**config.mk**
```make
export PLATFORM = ihp-sg13g2
export DESIGN_NAME = ram_read_arbiter
export DESIGN_NICKNAME = d
export VERILOG_FILES = /design/src/rtl/ram_read_arbiter.sv
export SDC_FILE = /design/constraint.sdc
export NUM_CORES = 1
export LEC_CHECK = 0
export BUFFER_PORTS_ARGS = -buffer_cell sg13g2_buf_2
export CAP_MARGIN = 15
export CORE_MARGIN = 20
export CORE_UTILIZATION = 47
export CTS_CLUSTER_SIZE = 7
export DETAILED_ROUTE_END_ITERATION = 7
export PLACE_DENSITY = 0.78
export SYNTH_ARGS = -nofsm -noshare
export SYNTH_HDL_FRONTEND = slang
export SYNTH_SLANG_ARGS = --single-unit
```
**constraint.sdc**
```tcl
create_clock -name clk -period 3.43 [get_ports clk]
set_input_delay 0.686 -clock clk [delete_from_list [all_inputs] [get_ports clk]]
set_output_delay 0.686 -clock clk [all_outputs]
set_load 0.02 [all_outputs]
```
**src/rtl/ram_read_arbiter.sv**
```systemverilog
// ram_read_arbiter: round-robin sharing of one RAM read port among N_REQ level-handshake requesters,
// with a sticky watchdog that answers a stalled read with a zero word.
module ram_read_arbiter #(
  parameter int N_REQ        = 4,
  parameter int RAM_WID      = 32,
  parameter int RAM_WORD_WID = 16,
  parameter int TIMEOUT_WID  = 8,
  parameter int TIMEOUT      = 255
) (
  input  logic                     clk,
  input  logic                     rst_L,
  input  logic [N_REQ-1:0]         req_read,
  input  logic [N_REQ*RAM_WID-1:0] req_addr,
  output logic [RAM_WORD_WID-1:0]  req_word,
  output logic [N_REQ-1:0]         req_valid,
  output logic [N_REQ-1:0]         grant,
  output logic [RAM_WID-1:0]       ram_dma_addr,
  output logic                     ram_read,
  input  logic [RAM_WORD_WID-1:0]  ram_word,
  input  logic                     ram_valid,
  output logic                     timeout_err,
  input  logic                     timeout_clr
);
  localparam int IW = $clog2(N_REQ);
  localparam logic [N_REQ-1:0] ONE = 1;
  typedef enum logic [1:0] {IDLE, BUSY, RELEASE} state_t;
  state_t state;
  logic [IW-1:0] last, idx, pick;
  logic [TIMEOUT_WID-1:0] cnt;
  // Scan downward so the lowest offset after last wins.
  always_comb begin
    pick = '0;
    for (int o = N_REQ; o >= 1; o--)
      if (req_read[(int'(last) + o) % N_REQ]) pick = IW'((int'(last) + o) % N_REQ);
  end
  always_ff @(posedge clk or negedge rst_L) begin
    if (!rst_L) begin
      state        <= IDLE;
      last         <= IW'(N_REQ - 1);
      idx          <= '0;
      cnt          <= '0;
      req_word     <= '0;
      req_valid    <= '0;
      grant        <= '0;
      ram_dma_addr <= '0;
      ram_read     <= 1'b0;
      timeout_err  <= 1'b0;
    end else begin
      if (timeout_clr) timeout_err <= 1'b0;
      case (state)
        IDLE: if (|req_read) begin
          idx          <= pick;
          grant        <= ONE << pick;
          ram_dma_addr <= req_addr[pick*RAM_WID +: RAM_WID];
          ram_read     <= 1'b1;
          cnt          <= '0;
          state        <= BUSY;
        end
        BUSY: begin
          cnt <= cnt + 1'b1;
          if (ram_valid) begin
            ram_read <= 1'b0;
            if (req_read[idx]) begin
              req_word  <= ram_word;
              req_valid <= ONE << idx;
              state     <= RELEASE;
            end else begin
              last  <= idx;
              grant <= '0;
              state <= IDLE;
            end
          end else if (cnt == TIMEOUT_WID'(TIMEOUT)) begin
            ram_read    <= 1'b0;
            timeout_err <= 1'b1;
            req_word    <= '0;
            req_valid   <= ONE << idx;
            state       <= RELEASE;
          end
        end
        RELEASE: if (!req_read[idx]) begin
          req_valid <= '0;
          grant     <= '0;
          last      <= idx;
          state     <= IDLE;
        end
        default: state <= IDLE;
      endcase
    end
  end
endmodule

```
==> metrics.csv, run 1 <==
stage;metric;value;unit
clocking;register clock-pin slew on the reported worst setup and hold paths;30;ps
critical_path;crit path capture type;flop;
place;IO Port Bufs;209;
route;DRT iter0 DRCs;271;
grt;first-pass GRT wire length;31400;um
place;placed cells;710;
hold_path;type of the worst min-delay path;flop to flop;
power_and_ir_drop;Comb pwr share;39.1;%
yosys;synthesized instance count;485;
yosys;Mapped Nets;637;
grt;gr usage total;9.77;%
clocking;CTS resizes;0;
clocking;Bufs on Longest Clock Path;2;
critical_path;Top cell by count, worst path;buf_1;
floorplanning;Initial Util;49.2;%
cells_and_area;nets@finish;881;
yosys;Most used DFF post-synth;dfrbpq_1;
floorplanning;# IOs;210;
cells_and_area;n_diodes;0;
critical_path;CP max-delay cell;a221oi_1;
grt;remaining global-route overflow;0;
power_and_ir_drop;Clock power frac;15.1;%
route;Metal4 Wirelength;915;um
power_and_ir_drop;sw frac;32.3;%
clocking;Num CTS Buffers;17;
yosys;Synth Area per Inst;16.4;um^2
clocking;Clk Latency, worst-skew pair;340;ps
clocking;Num Clock Sinks;72;
route;residual DRC count;0;
critical_path;critical path type;primary input to flop;
sta;Worst Skew;4.45;ps
route;Via Count;4546;
route;Avg WL per Cell;28.9;um
clocking;CTS Root Cell;buf_4;
critical_path;CP Cell Sequence;buf_2 > inv_1 > nand2_1 > a221oi_1 > buf_1 > buf_1 > mux2_1 > a22oi_1;
critical_path;crit path buf inv count;4;
route;final wirelength;21200;um
critical_path;CP max FO;8;
cells_and_area;Non-Filler Instances;735;
yosys;Cell variety after synth;34;
route;Metal2 Wirelength;10100;um
grt;antenna violations before repair;0;
power_and_ir_drop;Flop pwr share;45.8;%
cells_and_area;most frequent cells in the layout;buf_2, o21ai_1, dfrbpq_1, buf_1, inv_1;
cells_and_area;most common cell after layout, fill and taps aside;buf_2;
route;vias per cell;6.19;
status;status;finished with violations;
sta;final setup vio count;0;
sta;final slew viol count;0;
power_and_ir_drop;power per cell area;389;nW/um^2
cells_and_area;layout filler cell count;875;
grt;largest net degree at the start of global routing;17;
sta;total negative slack;0;ps
status;violated checks;fanout limit;
critical_path;Worst EP required;3640;ps
critical_path;Critical Path AT;2100;ps
sta;unrepaired setup endpoints after global routing;false;
place;gpl congestion;0.649;
floorplanning;Die H;170;um
critical_path;critical path launch point type;primary input;
route;antenna viol nets, final;0;
sta;max-fanout violation count;1;
floorplanning;Die X;170;um
sta;Slew @ Worst Pin;581;ps
power_and_ir_drop;Power, Total;3.90;mW
floorplanning;die area;29000;um^2
yosys;Seq/Total Area, Yosys;44.3;%
yosys;mapped cell area;7960;um^2
clocking;hold_buf cts;0;
power_and_ir_drop;switching power;1.26;mW
power_and_ir_drop;Max IR drop VDD;4.34;mV
power_and_ir_drop;Int Pwr;2.64;mW
yosys;number of synthesis warnings;1;
sta;period utilization;55.0;%
floorplanning;core area;16200;um^2
job;max cap viols;0;
place;HPWL Detailed;17700;um
floorplanning;num tapcells;0;
yosys;register bit total from synthesis;72;
sta;Fmax;530;MHz
clocking;post-CTS setup buffer count;0;
route;Pre-Repair DR Iteration Count;4;
floorplanning;Core Rows;33;
sta;Tmin final;1890;ps
grt;vias in the first global route;4617;
cells_and_area;area grow syn2layout;26.0;%
sta;Max-slew headroom;76.8;%
cells_and_area;share of layout cells above drive strength 1;32.1;%
route;Metal3 wire length;10200;um
sta;Final Hold Viols;0;
critical_path;kind of cell adding the most delay to the critical path;compound AO/OA/AOI/OAI gates;
power_and_ir_drop;leak pwr;442;nW
clocking;CTS tree;built;
clocking;H-tree Lvls;4;
critical_path;Largest stage delay, worst path;500;ps
## state kept, by name, indices dropped and copies added, names as in the netlist
signal / flops
cnt: 8
grant: 4
idx: 2
last: 2
ram_dma_addr: 32
ram_read: 1
req_valid: 4
req_word: 16
state: 2
timeout_err: 1
## through the flow
stage | util (%) | hold slack (ps) | setup slack [ps] | instance area, um^2
after floorplan | - | 271 | 1820 | 7960
after global placement | 59.3 | 271 | 1280 | 9590
after detailed placement | 59.3 | 279 | 1180 | 9590
after CTS | 62.0 | 290 | 1540 | 10000
after global routing | 62.0 | 306 | 1420 | 10000
final | 62.0 | 285 | 1540 | 10000
## final cells by class
type                       instances  area [um^2]  area share [%]
timing repair buffer             274         2370            23.6
sequential                        72         3530            35.2
multi-input combinational        316         3430            34.3
inverter                          48          263            2.62
clock buffer                      17          392            3.91
clock inverter                     8         43.5           0.434
## kinds of logic after synthesis
group,Yosys count,synth area share [%]
AOI/OAI and AO/OA,180,24.3
buffers and inverters,97,12.6
muxes,34,8.00
and+or+nand+nor,102,10.8
DFF,72,44.3
## power groups by stage
stage          registers (mW)  logic (mW)  clock network (mW)
2_1_floorplan            1.93       0.942                   0
3_3_place_gp             1.79        1.48                   0
3_5_place_dp             1.79        1.52                   0
4_1_cts                  1.79        1.52               0.603
5_1_grt                  1.82        1.67               0.639
6_report                 1.79        1.52               0.591
## worst reg2reg max path, stage by stage, from the launching register on
cell and delay (ps):
dfrbpq_1 190, buf_1 160, nand3_1 120, nand2_1 180, buf_1 220, buf_1 210
buf_1 200, o21ai_1 100, mux2_1 140, a22oi_1 80
## cells in the mapped netlist, types with 5 or more instances
library cell,number,area share (%)
o21ai_1,88,10
dfrbpq_1,72,44
inv_1,47,3.2
nand2_1,47,4.3
a22oi_1,39,5.3
a221oi_1,35,6.4
mux2_1,33,7.5
buf_4,18,3.3
buf_2,15,1.7
nor2_1,15,1.4
buf_8,9,2.7
a21o_1,8,1.3
a21oi_1,8,0.91
nor3_1,8,0.91
nand3_1,7,0.80
buf_1,5,0.46
## final timing paths
check | to | start | slack (ps) | cells past startpoint
min reg2reg | req_word[15]$_DFFE_PN0P_ | req_word[15]$_DFFE_PN0P_ | 290 | 2
max | ram_dma_addr[20]$_DFFE_PN0P_ | req_read[3] | 1540 | 8
min in group asynchronous | ram_dma_addr[21]$_DFFE_PN0P_ | rst_L | 750 | 2
max reg2reg | ram_dma_addr[27]$_DFFE_PN0P_ | last[1]$_DFFE_PN1P_ | 1710 | 9
max in group asynchronous | req_word[3]$_DFFE_PN0P_ | rst_L | 2110 | 4
min | req_word[15]$_DFFE_PN0P_ | req_word[15]$_DFFE_PN0P_ | 290 | 2
## metal layers
layer / track usage, % / vias to the layer above / share of wire [%]
Metal1: - / 2290 / -
Metal2: 22.8 / 2092 / 47
Metal3: 16.7 / 162 / 48
Metal4: 0.223 / 2 / 4.3
Metal5: 0 / - / 0.028
(Power assumes the default switching activity.)
==> inputs of run 2 (changes only) <==
==> constraint.sdc (replaced) <==
create_clock -name clk -period 1.9 [get_ports clk]
set_input_delay 0.38 -clock clk [delete_from_list [all_inputs] [get_ports clk]]
set_output_delay 0.38 -clock clk [all_outputs]
set_load 0.02 [all_outputs]
==> metrics.csv, run 2 (synthesis results as in run 1) <==
stage;metric;value;unit
clocking;post-CTS setup buffer count;0;
critical_path;Worst R2R Path Depth;8;
floorplanning;Core Rows;33;
critical_path;Setup crit end;ram_dma_addr[19]$_DFFE_PN0P_;
floorplanning;core area;16200;um^2
critical_path;Top cell by count, worst path;buf_1;
place;gpl congestion;0.645;
route;Pre-Repair DR Iteration Count;4;
place;Place WS;229;ps
power_and_ir_drop;power per cell area;700;nW/um^2
critical_path;stages on the worst setup path;8;
clocking;CTS Root Cell;buf_4;
power_and_ir_drop;Max IR drop VDD;9.57;mV
critical_path;Critical Path AT;1720;ps
cells_and_area;layout filler cell count;874;
floorplanning;# IOs;210;
sta;total negative slack;0;ps
critical_path;kind of cell adding the most delay to the critical path;buffers and inverters;
grt;vias in the first global route;4535;
route;final wirelength;21300;um
cells_and_area;most frequent cells in the layout;buf_2, o21ai_1, dfrbpq_1, inv_1, buf_1;
status;violated checks;fanout limit;
sta;slack of the critical path;378;ps
critical_path;CP max-delay cell;a221oi_1;
grt;first-pass GRT wire length;31500;um
floorplanning;Initial Util;49.2;%
cells_and_area;Reg with most FFs;ram_dma_addr;
place;IO Port Bufs;209;
clocking;Num CTS Buffers;17;
grt;remaining global-route overflow;0;
cells_and_area;footprint of the multi-input gates;3430;um^2
sta;unrepaired setup endpoints after global routing;false;
grt;largest net degree at the start of global routing;17;
critical_path;CP Cell Sequence;buf_1 > nand2_1 > o21ai_1 > a221oi_1 > buf_8 > buf_1 > mux2_1 > a22oi_1;
status;status;finished with violations;
sta;Max-slew headroom;87.6;%
critical_path;R2R Path Start;last[0]$_DFFE_PN1P_;
hold_path;type of the worst min-delay path;primary input to flop;
clocking;CTS resizes;0;
sta;Fmax;657;MHz
sta;final slew viol count;0;
critical_path;reg-to-reg setup timing slack;380;ps
cells_and_area;n_diodes;0;
floorplanning;die area;29000;um^2
sta;Worst Skew;3.97;ps
clocking;Clk Latency, worst-skew pair;330;ps
critical_path;R2R Path End;ram_dma_addr[19]$_DFFE_PN0P_;
route;Via Count;4513;
floorplanning;num tapcells;0;
route;DRT iter0 DRCs;276;
sta;Worst Hold Slack;228;ps
route;antenna viol nets, final;0;
sta;Slew @ Worst Pin;311;ps
clocking;Num Clock Sinks;72;
grt;antenna violations before repair;0;
critical_path;Critical Path Source;last[0]$_DFFE_PN1P_;
sta;max-fanout violation count;1;
critical_path;critical path launch point type;flop;
cells_and_area;Sequential Area;3530;um^2
clocking;CTS tree;built;
route;Avg WL per Cell;28.6;um
sta;Final Hold Viols;0;
route;residual DRC count;0;
place;HPWL Detailed;17900;um
critical_path;critical path type;flop to flop;
grt;gr usage total;9.75;%
critical_path;crit path capture type;flop;
cells_and_area;most common cell after layout, fill and taps aside;buf_2;
sta;Tmin final;1520;ps
clocking;register clock-pin slew on the reported worst setup and hold paths;30;ps
power_and_ir_drop;leak pwr;438;nW
critical_path;Largest stage delay, worst path;230;ps
cells_and_area;area grow syn2layout;28.3;%
route;vias per cell;6.07;
cells_and_area;largest registers;ram_dma_addr: 32 flops, req_word: 16 flops, cnt: 8 flops;
clocking;H-tree Lvls;4;
job;max cap viols;0;
critical_path;Worst EP required;2090;ps
cells_and_area;share of layout cells above drive strength 1;34.2;%
floorplanning;Die H;170;um
sta;final setup vio count;0;
critical_path;CP max FO;8;
clocking;Bufs on Longest Clock Path;2;
cells_and_area;max FFs per register;32;
sta;period utilization;80.1;%
critical_path;crit path buf inv count;3;
clocking;hold_buf cts;0;
floorplanning;Die X;170;um
cells_and_area;nets@finish;889;
[run 2: changes by cell type in the layout (fill, tap and decap cells not counted), sizes merged]
cell	change
buf	+8
[run 2: worst min path at each step]
stage                       startpoint                        to  slack [ps]  cells past startpoint
5_1_grt                   ram_word[15]  req_word[15]$_DFFE_PN0P_         210                      3
6_report                  ram_word[15]  req_word[15]$_DFFE_PN0P_         230                      3
2_1_floorplan       cnt[5]$_DFFE_PN0P_        cnt[5]$_DFFE_PN0P_         270                      1
4_1_cts                   ram_word[15]  req_word[15]$_DFFE_PN0P_         220                      3
3_3_place_gp   req_word[5]$_DFFE_PN0P_   req_word[5]$_DFFE_PN0P_         270                      2
3_5_place_dp   req_word[5]$_DFFE_PN0P_   req_word[5]$_DFFE_PN0P_         280                      2
[run 2: metrics by stage]
step	cells	cell area [um^2]	util, %	power, mW
2_1_floorplan	485	7960	-	5.18
3_3_place_gp	718	9780	60.5	6.00
3_5_place_dp	718	9780	60.5	6.11
4_1_cts	743	10200	63.2	7.18
5_1_grt	743	10200	63.2	7.54
6_report	743	10200	63.2	7.15
[run 2: power breakdown]
group	switching (mW)	internal [mW]
Sequential	0.250	2.97
Clock	0.412	0.645
Combinational	1.63	1.24
[run 2: metal layers]
layer	GRT usage [%]	wire length (um)	part of all wire (%)	vias up
Metal4	0.0954	842	4.0	0
Metal5	0	0	0	-
Metal2	22.8	10200	48	2052
Metal3	16.7	10200	48	148
Metal1	-	-	-	2313
[run 2: final cells by class]
type	count	area share, %
inverters	48	2.58
flip-flops and latches	72	34.5
clock buffers	17	3.84
repair buffers	282	25.0
multi-input cells	316	33.6
clock inverters	8	0.426
[run 2: worst min-delay path: cells and delay by family]
kind / cells / cell delay (ps)
buf+inv: 1 / 60
compound gates: 1 / 50
simple gates: 1 / 40
==> inputs of run 3 (changes only) <==
==> constraint.sdc (replaced) <==
create_clock -name clk -period 1.42 [get_ports clk]
set_input_delay 0.284 -clock clk [delete_from_list [all_inputs] [get_ports clk]]
set_output_delay 0.284 -clock clk [all_outputs]
set_load 0.02 [all_outputs]
==> metrics.csv, run 3 (synthesis results as in run 1) <==
stage;metric;value;unit
cells_and_area;Non-Filler Instances;762;
cells_and_area;nets@finish;908;
clocking;post-CTS setup buffer count;0;
route;final wirelength;22000;um
route;Metal2 Wirelength;10500;um
critical_path;Setup crit end;ram_dma_addr[17]$_DFFE_PN0P_;
cells_and_area;max FFs per register;32;
route;vias per cell;6.09;
cells_and_area;n_diodes;0;
floorplanning;# IOs;210;
floorplanning;Die H;170;um
clocking;CTS tree;built;
route;Avg WL per Cell;28.9;um
place;HPWL Detailed;18400;um
grt;first-pass GRT wire length;33000;um
route;Metal3 wire length;10700;um
place;IO Port Bufs;209;
critical_path;R2R Path Start;last[1]$_DFFE_PN1P_;
critical_path;Critical Path Source;last[1]$_DFFE_PN1P_;
critical_path;Worst R2R Path Depth;6;
route;antenna viol nets, final;0;
job;max cap viols;0;
sta;total negative slack;0;ps
critical_path;crit path capture type;flop;
cells_and_area;largest registers;ram_dma_addr: 32 flops, req_word: 16 flops, cnt: 8 flops;
sta;Slew @ Worst Pin;252;ps
sta;final slew viol count;0;
critical_path;critical path type;flop to flop;
critical_path;CP Cell Sequence;o21ai_1 > a221oi_1 > buf_4 > buf_1 > a221oi_1 > a22oi_1;
clocking;Num CTS Buffers;17;
critical_path;CP max FO;8;
critical_path;critical path launch point type;flop;
power_and_ir_drop;Max IR drop VDD;12.2;mV
sta;Fmax;787;MHz
power_and_ir_drop;Power, Total;9.91;mW
clocking;H-tree Lvls;4;
floorplanning;Initial Util;49.2;%
cells_and_area;share of layout cells above drive strength 1;35.0;%
clocking;CTS Root Cell;buf_4;
route;DRT iter0 DRCs;293;
route;Via Count;4644;
floorplanning;core area;16200;um^2
grt;antenna violations before repair;0;
grt;vias in the first global route;4794;
grt;largest net degree at the start of global routing;17;
power_and_ir_drop;leak pwr;434;nW
route;top sig layer;Metal5;
sta;Tmin final;1270;ps
route;residual DRC count;0;
critical_path;reg-to-reg setup timing slack;150;ps
place;placed cells;737;
clocking;CTS resizes;0;
sta;Worst Skew;4.07;ps
sta;period utilization;89.5;%
floorplanning;Die X;170;um
critical_path;Top cell by count, worst path;a221oi_1;
status;violated checks;fanout limit;
critical_path;R2R Path End;ram_dma_addr[17]$_DFFE_PN0P_;
cells_and_area;area grow syn2layout;32.3;%
route;Metal4 Wirelength;881;um
grt;remaining global-route overflow;0;
sta;Worst Hold Slack;130;ps
floorplanning;num tapcells;0;
clocking;Clk Latency, worst-skew pair;330;ps
power_and_ir_drop;power per cell area;941;nW/um^2
cells_and_area;Reg with most FFs;ram_dma_addr;
sta;max-fanout violation count;1;
clocking;Bufs on Longest Clock Path;2;
floorplanning;die area;29000;um^2
clocking;hold_buf cts;0;
grt;gr usage total;10.2;%
cells_and_area;most frequent cells in the layout;buf_2, o21ai_1, dfrbpq_1, buf_1, inv_1;
sta;unrepaired setup endpoints after global routing;false;
route;Pre-Repair DR Iteration Count;5;
place;gpl congestion;0.632;
sta;final setup vio count;0;
sta;Max-slew headroom;89.9;%
floorplanning;Core Rows;33;
place;Post-DP Area;10100;um^2
critical_path;Critical Path AT;1460;ps
cells_and_area;final instance area;10500;um^2
critical_path;Largest stage delay, worst path;270;ps
clocking;Num Clock Sinks;72;
hold_path;type of the worst min-delay path;primary input to flop;
sta;Final Hold Viols;0;
critical_path;Worst EP required;1610;ps
critical_path;CP max-delay cell;dfrbpq_1;
clocking;register clock-pin slew on the reported worst setup and hold paths;30;ps
status;status;finished with violations;
cells_and_area;most common cell after layout, fill and taps aside;buf_2;
## run 3: final cells by class
type	instances	area (um^2)
repair buffers	301	2870
multi-input cells	316	3430
clock inverters	8	43.5
fillers	806	5630
clock buffers	17	392
flip-flops and latches	72	3530
inverters	48	263
## run 3: how the worst min path moves through the flow
stage | endpoint | start | cells past startpoint
3_3_place_gp | req_word[2]$_DFFE_PN0P_ | req_word[2]$_DFFE_PN0P_ | 2
5_1_grt | req_word[0]$_DFFE_PN0P_ | ram_word[0] | 3
3_5_place_dp | req_word[6]$_DFFE_PN0P_ | req_word[6]$_DFFE_PN0P_ | 2
4_1_cts | req_word[0]$_DFFE_PN0P_ | ram_word[0] | 3
2_1_floorplan | cnt[5]$_DFFE_PN0P_ | cnt[5]$_DFFE_PN0P_ | 1
6_report | req_word[0]$_DFFE_PN0P_ | ram_word[0] | 3
## run 3: power breakdown
part / total (mW) / internal [mW] / switching (mW)
logic: 4.14 / 1.89 / 2.25
registers: 4.33 / 3.98 / 0.353
clock network: 1.43 / 0.864 / 0.565
total: 9.91 / 6.74 / 3.17
## run 3: worst max-delay path: cells and delay by family (launching register included)
kind,cells,cell delay [ps]
flip-flops,1,270
AO/OA/AOI/OAI,4,540
buffers and inverters,2,340
## run 3: metrics by stage
stage          worst slack [ps]  utilization [%]
6_report                    150             65.2
5_1_grt                    13.7             65.2
4_1_cts                     163             65.2
3_5_place_dp               5.66             62.5
3_3_place_gp               51.6             62.5
2_1_floorplan               217                -
## run 3: routing by layer
| metal | track usage [%] | vias to the layer above |
|---|---|---|
| Metal1 | - | 2344 |
| Metal2 | 23.7 | 2127 |
| Metal3 | 17.5 | 171 |
| Metal4 | 0.223 | 2 |
| Metal5 | 0 | - |
